$ cat src/rtl/move_list_collector.sv
// Move-list collector: snapshots one square's 16 move words, scans them in two
// passes (captures first, quiet moves second) and queues non-empty moves in a
// FIFO that drains to the search controller through a valid/ready stream.
module move_list_collector #(
  parameter int unsigned NUM_SLOTS = 16,
  parameter int unsigned DEPTH     = 32,
  parameter int unsigned CW        = $clog2(DEPTH + 1)
) (
  input  logic                    clk,
  input  logic                    clear_n,
  input  logic                    start,
  input  logic                    flush,
  input  logic [NUM_SLOTS*32-1:0] moves_in,
  output logic                    busy,
  output logic                    done,
  output logic                    overflow,
  output logic [31:0]             move_out,
  output logic                    move_valid,
  input  logic                    move_ready,
  output logic [CW-1:0]           move_count
);

  localparam int unsigned WW = 32;
  localparam int unsigned IW = (NUM_SLOTS > 1) ? $clog2(NUM_SLOTS) : 1;
  localparam int unsigned PW = (DEPTH > 1) ? $clog2(DEPTH) : 1;
  localparam logic [IW-1:0] LAST_IDX = IW'(NUM_SLOTS - 1);
  localparam logic [CW-1:0] FULL_CNT = CW'(DEPTH);

  typedef enum logic [1:0] {
    S_IDLE  = 2'd0,
    S_SCAN1 = 2'd1,
    S_SCAN2 = 2'd2,
    S_DONE  = 2'd3
  } state_e;

  state_e                  state_q, state_d;
  logic [NUM_SLOTS*WW-1:0] snap_q;
  logic [IW-1:0]           idx_q;
  logic                    overflow_q;
  logic [PW-1:0]           wr_ptr_q, rd_ptr_q;
  logic [CW-1:0]           count_q, count_d;
  logic [WW-1:0]           mem_q [DEPTH];

  logic          idle_c, scan_c, cap_pass_c;
  logic [WW-1:0] cur_word_c;
  logic          push_c, pop_c, full_c, wr_en_c, drop_c, flush_c, go_c;

  // State register
  always_ff @(posedge clk or negedge clear_n) begin
    if (!clear_n) state_q <= S_IDLE;
    else          state_q <= state_d;
  end

  // Next-state: two full passes over the slots, then a one-cycle DONE
  always_comb begin
    state_d = state_q;
    unique case (state_q)
      S_IDLE:  if (start) state_d = S_SCAN1;
      S_SCAN1: if (idx_q == LAST_IDX) state_d = S_SCAN2;
      S_SCAN2: if (idx_q == LAST_IDX) state_d = S_DONE;
      S_DONE:  state_d = S_IDLE;
      default: state_d = S_IDLE;
    endcase
  end

  // Output decode from the state register
  always_comb begin
    idle_c     = 1'b0;
    scan_c     = 1'b0;
    cap_pass_c = 1'b0;
    busy       = 1'b1;
    done       = 1'b0;
    unique case (state_q)
      S_IDLE:  begin idle_c = 1'b1; busy = 1'b0; end
      S_SCAN1: begin scan_c = 1'b1; cap_pass_c = 1'b1; end
      S_SCAN2: scan_c = 1'b1;
      S_DONE:  done = 1'b1;
      default: busy = 1'b0;
    endcase
  end

  // Select the snapshot slot under the scan index
  always_comb begin
    cur_word_c = '0;
    for (int unsigned k = 0; k < NUM_SLOTS; k++) begin
      if (idx_q == IW'(k)) cur_word_c = snap_q[WW*k +: WW];
    end
  end

  // Push/pop arbitration; a pop in the same cycle frees room for a push into a full list
  always_comb begin
    go_c    = idle_c && start;
    flush_c = idle_c && flush;
    push_c  = scan_c && (cur_word_c != '0) &&
              ((cur_word_c[29:24] != 6'd0) == cap_pass_c);
    pop_c   = (count_q != '0) && move_ready;
    full_c  = (count_q == FULL_CNT);
    wr_en_c = push_c && (!full_c || pop_c);
    drop_c  = push_c && full_c && !pop_c;
    count_d = count_q;
    if (wr_en_c && !pop_c)      count_d = count_q + CW'(1);
    else if (!wr_en_c && pop_c) count_d = count_q - CW'(1);
  end

  // Snapshot, scan index and sticky overflow
  always_ff @(posedge clk or negedge clear_n) begin
    if (!clear_n) begin
      snap_q     <= '0;
      idx_q      <= '0;
      overflow_q <= 1'b0;
    end else begin
      if (go_c) begin
        snap_q     <= moves_in;
        idx_q      <= '0;
        overflow_q <= 1'b0;
      end else begin
        if (scan_c) idx_q <= (idx_q == LAST_IDX) ? '0 : idx_q + IW'(1);
        if (drop_c) overflow_q <= 1'b1;
      end
    end
  end

  // FIFO pointers and occupancy; flush wins over a same-cycle pop
  always_ff @(posedge clk or negedge clear_n) begin
    if (!clear_n) begin
      wr_ptr_q <= '0;
      rd_ptr_q <= '0;
      count_q  <= '0;
    end else if (flush_c) begin
      wr_ptr_q <= '0;
      rd_ptr_q <= '0;
      count_q  <= '0;
    end else begin
      if (wr_en_c) wr_ptr_q <= wr_ptr_q + PW'(1);
      if (pop_c)   rd_ptr_q <= rd_ptr_q + PW'(1);
      count_q <= count_d;
    end
  end

  // FIFO storage; contents are only observable while counted
  always_ff @(posedge clk) begin
    if (wr_en_c) mem_q[wr_ptr_q] <= cur_word_c;
  end

  assign overflow   = overflow_q;
  assign move_valid = (count_q != '0);
  assign move_out   = move_valid ? mem_q[rd_ptr_q] : '0;
  assign move_count = count_q;

endmodule
$ cat config.mk
export PLATFORM = ihp-sg13g2
export DESIGN_NAME = move_list_collector
export DESIGN_NICKNAME = d
export VERILOG_FILES = /design/src/rtl/move_list_collector.sv
export SDC_FILE = /design/constraint.sdc
export NUM_CORES = 2
export LEC_CHECK = 0
export BUFFER_PORTS_ARGS = -buffer_cell sg13g2_buf_4
export CORE_ASPECT_RATIO = 1.4
export CORE_MARGIN = 17
export CORE_UTILIZATION = 50
export DETAILED_ROUTE_END_ITERATION = 10
export PLACE_DENSITY = 0.74
export SYNTH_ARGS = -nofsm -noshare
export SYNTH_HDL_FRONTEND = slang
export SYNTH_SLANG_ARGS = --single-unit
$ cat constraint.sdc
create_clock -name clk -period 2.4 [get_ports clk]
set_input_delay 0 -clock clk [delete_from_list [all_inputs] [get_ports clk]]
set_output_delay 0 -clock clk [all_outputs]
set_load 0.1 [all_outputs]
; After elaboration in Yosys (flattened, before gate mapping)
; Memories as Yosys holds them, arrays and structs flattened.
; Cells that the tools add are included.
[op_classes]
order_cmp = 0
muxes = 40
add_sub_neg = 5
mul = 0
bitwise_logic = 0
n_reduce_logical = 26
n_div = 0
shift = 0
eq_ne = 23
[op_table]
columns = operator, n
row1 = two-way mux 32 bit, 17
row2 = "== test 4 bit, second input constant", 8
row3 = nonzero test 32 bit, 1
row4 = two-way mux 5 bit, 4
row5 = two-way mux 6 bit, 3
row6 = "== test 4 x 3 -> 1 bit, second input constant", 4
row7 = two-way mux 4 bit, 3
row8 = nonzero test 6 bit, 2
row9 = "adder 5 x 1 -> 5 bit, second input constant", 2
row10 = logical AND 1 bit, 10
row11 = two-way mux 1 bit, 9
row12 = "== test 4 x 2 -> 1 bit, second input constant", 2
row13 = one-hot mux 2 bit (4 select lines), 1
row14 = nonzero test 2 bit, 4
row15 = "adder 6 x 1 -> 6 bit, second input constant", 1
row16 = "== test 6 bit, second input constant", 1
row17 = two-way mux 2 bit, 3
row18 = "!= test 2 bit, second input constant", 3
row19 = "subtractor 6 x 1 -> 6 bit, second input constant", 1
row20 = "adder 4 x 1 -> 4 bit, second input constant", 1
row21 = "== test 2 bit, second input constant", 2
row22 = "== test 4 x 1 -> 1 bit, second input constant", 1
row23 = logical NOT 4 bit, 1
row24 = logical NOT 1 bit, 3
row25 = other kinds (7), 7
[totals]
out_inout_bits = 42
register_bits = 535
mem_bits_rw = 1024
rom_bits = 0
latch_bits = 0
n_memories = 1
[mem_list]
columns = name, depth, word_bits, rd, rd_clocked_by_memory_dff, wr, line_no
row1 = mem_q, 32, 32, 1, 0, 1, 42  ; logic [WW-1:0] mem_q [DEPTH];

; Logic depth before layout (Yosys ltp)
[logic_depth]
depth_word = 26
ltp_mapped = 19
mapped_depth_nobuf = 9

; Worst setup path before layout
; Ideal clock, no wire load.
[synth_timing]
path_kind = register to output
startpoint = reg rd_ptr_q[2]
endpoint = out move_out[20]
slack_ps = 42
required_time_ps = 2400
path_stages_with_launch = 9
t_arrival_ps = 2358
cell_sequence = dfrbpq_1 buf_1 buf_1 buf_1 buf_2 buf_1 mux4_1 nor2_1 nor3_1
[synth_between]
elab_chain_len = 2
[synth_lines]
columns = item, line_no
row1 = start: declaration, 40  ; logic [PW-1:0] wr_ptr_q, rd_ptr_q;
row2 = start signal: assignment, 135  ; if (pop_c) rd_ptr_q <= rd_ptr_q + PW'(1);
row3 = memory (32 x 32 bit), --
row4 = two-way mux 32 bit, 147  ; assign move_out = move_valid ? mem_q[rd_ptr_q] : '0;
row5 = end: declaration, 17  ; output logic [31:0] move_out,
; No other way between the ends.

; Worst setup path in the final report
[layout_timing]
startpoint = reg idx_q[3]
endpoint = mem mem_q[26][0]
[layout_between]
elab_chain_len = 23
word_cells_on_any_way = 40
cone_classes = 16 x eq/ne / 18 x mux / 6 x reduce/logical
[layout_lines]
columns = item, line_no
row1 = start: declaration, 38  ; logic [IW-1:0] idx_q;
row2 = start signal: assignment, 117  ; if (scan_c) idx_q <= (idx_q == LAST_IDX) ? '0 : idx_q + IW'(1);
row3 = logical NOT 4 bit, 86  ; if (idx_q == IW'(k)) cur_word_c = snap_q[WW*k +: WW];
row4 = two-way mux 32 bit (15 in series), 86
row5 = two-way mux 32 bit *, 86
row6 = nonzero test 32 bit / nonzero test 6 bit (equally long branches), "94, 95"
row7 = logical AND 1 bit / == test 1 bit (equally long branches), "94, 95"
row8 = logical AND 1 bit, 94  ; push_c = scan_c && (cur_word_c != '0) &&
row9 = logical AND 1 bit, 98  ; wr_en_c = push_c && (!full_c || pop_c);
row10 = two-way mux 1 bit, 142  ; if (wr_en_c) mem_q[wr_ptr_q] <= cur_word_c;
row11 = two-way mux 1 bit (implied by the code), 142
row12 = end: declaration, 42
; Mark *: on every way between the ends. The rest lies on a longest branch, timed or not.

==> results.md <==
* Final net count at ~9,000
* Clock skew at roughly 29 ps
* Final WL at around 400,000 um
* Least-Margin Pin Slew at approximately 670 ps
* RSZ-0062 raised after global routing: true
* Status: finished with violations
* Most common cell after layout, fill and taps aside: mux2_1
* Reg2Reg Setup Slack at -770 ps
* R2r startpoint: idx_q[3]
* Setup violators final at 1,055
* Rows at approximately 160
* Fillers at 10,525
* Antenna-violating nets left at 0
* Clock latency at the later pin of the worst-skew pair at ~460 ps
* CP endpoint kind: flip-flop
* First-pass GRT wire length at roughly 530,000 um
* FMAX at around 320 MHz
* Max-cap viol count at 0
* WL Metal4 at 46,600 um
* Worst R2R End: mem_q[26][0]
* Die Span Y at roughly 650 um
* Gpl congestion at about 0.8
* Die Width at between 400 and 500 um
* CTS tree: done
* Total number of vias at between 50,000 and 60,000
* Worst hold path type: input port to flip-flop
* Final slew viol count at 0
* Area delta synth->final at 34.9%
* Root Buffer: buf_16
* Reg2reg path depth at 20
* Main synth FF type: dfrbpq_1
* Share of cells above drive strength 1 at about 17%
* Clock Path Buffers at 4
* DR WL/cell at 47.0 um
* Max-fanout violation count at 1
* Metal2 WL at a little under 200,000 um
* Syn avg cell area at about 26 um2
* Clock buffers created by TritonCTS at 244
* Vias/cell at around 7
* Failing checks: fanout limit, setup timing
* Dpl hpwl at between 200,000 and 300,000 um
* Setup TNS at -652,610 ps
* Detailed Routing Iterations Pass 1 at 8
* Hold Crit Start: moves_in[57]
* IO buf count at roughly 560
* Initial antenna violation count at 7
* Total power per unit cell area at a little under 700 nW/um2
* Cell Area, Synth at roughly 140,000 um2
* WP data arrival at between 3000 and 4000 ps
* Hold Path Depth at 3
* CTS Sinks at around 1,600
* Worst slew margin at between 70% and 80%
* Total design power at 127 mW
* Setup ws final at -770 ps
* Post-place setup slack at -1120 ps
* Drt drc at 0
* Final hold vios at 0
* Period utilisation layout at 132%
* Commonest cells after routing, fill and taps aside: mux2_1 (1,641), dfrbpq_1 (1,555), tiehi (1,024), buf_1 (897), buf_4 (638)
* Core area at between 200,000 and 300,000 um2
* Fin crit period at 3170 ps
* Hold endpoint: snap_q[57]
* Die area at slightly above 300,000 um2
* Distinct cells, synth at between 40 and 50
* Io pins at between 500 and 600
* Routed length on Metal3 at roughly 160,000 um
* DR iter-0 viols at around 5,900
* Worst-path clk slew at approximately 20 ps
* Total GRT Usage at ~15%
* Worst EP required at between 2000 and 3000 ps
* Worst VDD drop at between 15 and 20 mV
* Tap cells at 0
* Seq cells post-synth at ~1,600
* Crit path max fanout at 8
* Vias in the first global route at roughly 58,000
* Leakage power at around 7500 nW
* H-Tree Depth at 5
* Seq/Total Area, Yosys at 55.7%
* Pin count of the biggest net entering global routing at 17
* Setup CP Type: flip-flop to flip-flop
* Post-Syn Instances at between 5,000 and 6,000
* Worst setup SP type: flip-flop
* Total congestion overflow at 0
* Starting Density at between 50% and 60%
* Synth Warn # at 1
[routing by layer]
metal | vias up | global-route usage (%) | part of all wire (%)
Metal3 | 3767 | 22.5 | 40
Metal2 | 28717 | 37.5 | 48
Metal5 | - | 0.0345 | 0.29
Metal4 | 224 | 3.28 | 12
Metal1 | 26229 | - | -
[state kept, by name, indices dropped and copies added (netlist names)]
register    cells
mem_q        1024
state_q         2
snap_q        512
move_count      6
rd_ptr_q        5
wr_ptr_q        5
idx_q           4
overflow        1
[Yosys cell counts, types with 13 or more instances]
master	instances	share of area (%)
nor2b_1	44	0.29
and3_1	22	0.20
a21o_1	20	0.19
nand4_1	25	0.20
a22oi_1	106	0.84
and2_1	37	0.25
buf_2	43	0.28
buf_8	109	1.9
o21ai_1	132	0.87
nor2_1	91	0.48
nand3_1	95	0.63
nand3b_1	35	0.32
or4_1	13	0.14
buf_16	62	2.1
nand2_1	127	0.67
nand2b_1	53	0.35
inv_1	46	0.18
nor3_2	13	0.15
nor3_1	15	0.099
buf_4	58	0.61
mux4_1	283	7.9
buf_1	302	1.6
or2_1	36	0.24
dfrbpq_1	1559	56
and4_1	13	0.14
mux2_1	1642	22
nor4_2	30	0.48
a221oi_1	45	0.48
a21oi_1	106	0.70
[power by group]
| part | switching [mW] | internal [mW] |
|---|---|---|
| registers | 4.82 | 50.7 |
| clock network | 8.13 | 15.0 |
| logic | 24.5 | 23.6 |
[critical path, cell delays in order (launching register included)]
cell      delay (ps)
dfrbpq_2         210
buf_1             90
buf_8            110
buf_2            110
nor2_1           210
buf_2            180
a22oi_1          160
o21ai_1          330
or4_1            230
nor4_2            70
nand4_1           70
buf_4            120
nor3_2            50
buf_8             90
buf_16            80
buf_16            70
nor4_2           270
buf_4            230
buf_16           100
buf_4            110
mux2_1           150
[through the flow]
stage	hold slack (ps)	instances	util, %	area [um2]
after CTS	0.383	8371	66.6	181000
final	131	8524	67.8	185000
after floorplan	95.6	6219	-	144000
after detailed placement	172	7498	58.4	159000
after global routing	-8.86	8524	67.8	185000
after global placement	175	7498	58.4	159000
[kinds of logic after synthesis]
group,Yosys count,share of synthesized area (%)
other,1,0.00530
and+or+nand+nor,670,4.82
xor gates and xnor gates,8,0.0848
AOI/OAI and AO/OA,410,3.09
buffers and inverters,623,6.64
muxes,1925,29.6
DFF,1559,55.7
[worst max-delay path by stage]
stage                 from       endpoint
6_report          idx_q[3]   mem_q[26][0]
5_1_grt           idx_q[2]   mem_q[6][22]
4_1_cts           idx_q[2]  mem_q[13][26]
3_5_place_dp      idx_q[2]   mem_q[20][0]
3_3_place_gp      idx_q[3]  mem_q[24][17]
2_1_floorplan  rd_ptr_q[2]   move_out[20]
[what timing repair did]
action                                 in CTS  in global routing
setup endpoints to repair                1068               1068
setup buffers                              99                 69
hold buffers                              537                 87
gates resized for setup                   150                107
endpoints found under the hold margin     544                 87
pin swaps                                  55                 23
[layout make-up]
cell class	instances	area, um2	area share [%]
clock inverters	1	5.44	0.00295
multi-input cells	3013	51600	27.9
tie cells	1024	7430	4.02
inverters	49	287	0.155
repair buffers	2626	37900	20.5
flip-flops and latches	1559	76400	41.3
diodes	5	27.2	0.0147
clock buffers	247	11200	6.06
Note: power is estimated with default switching activity, not from simulation.
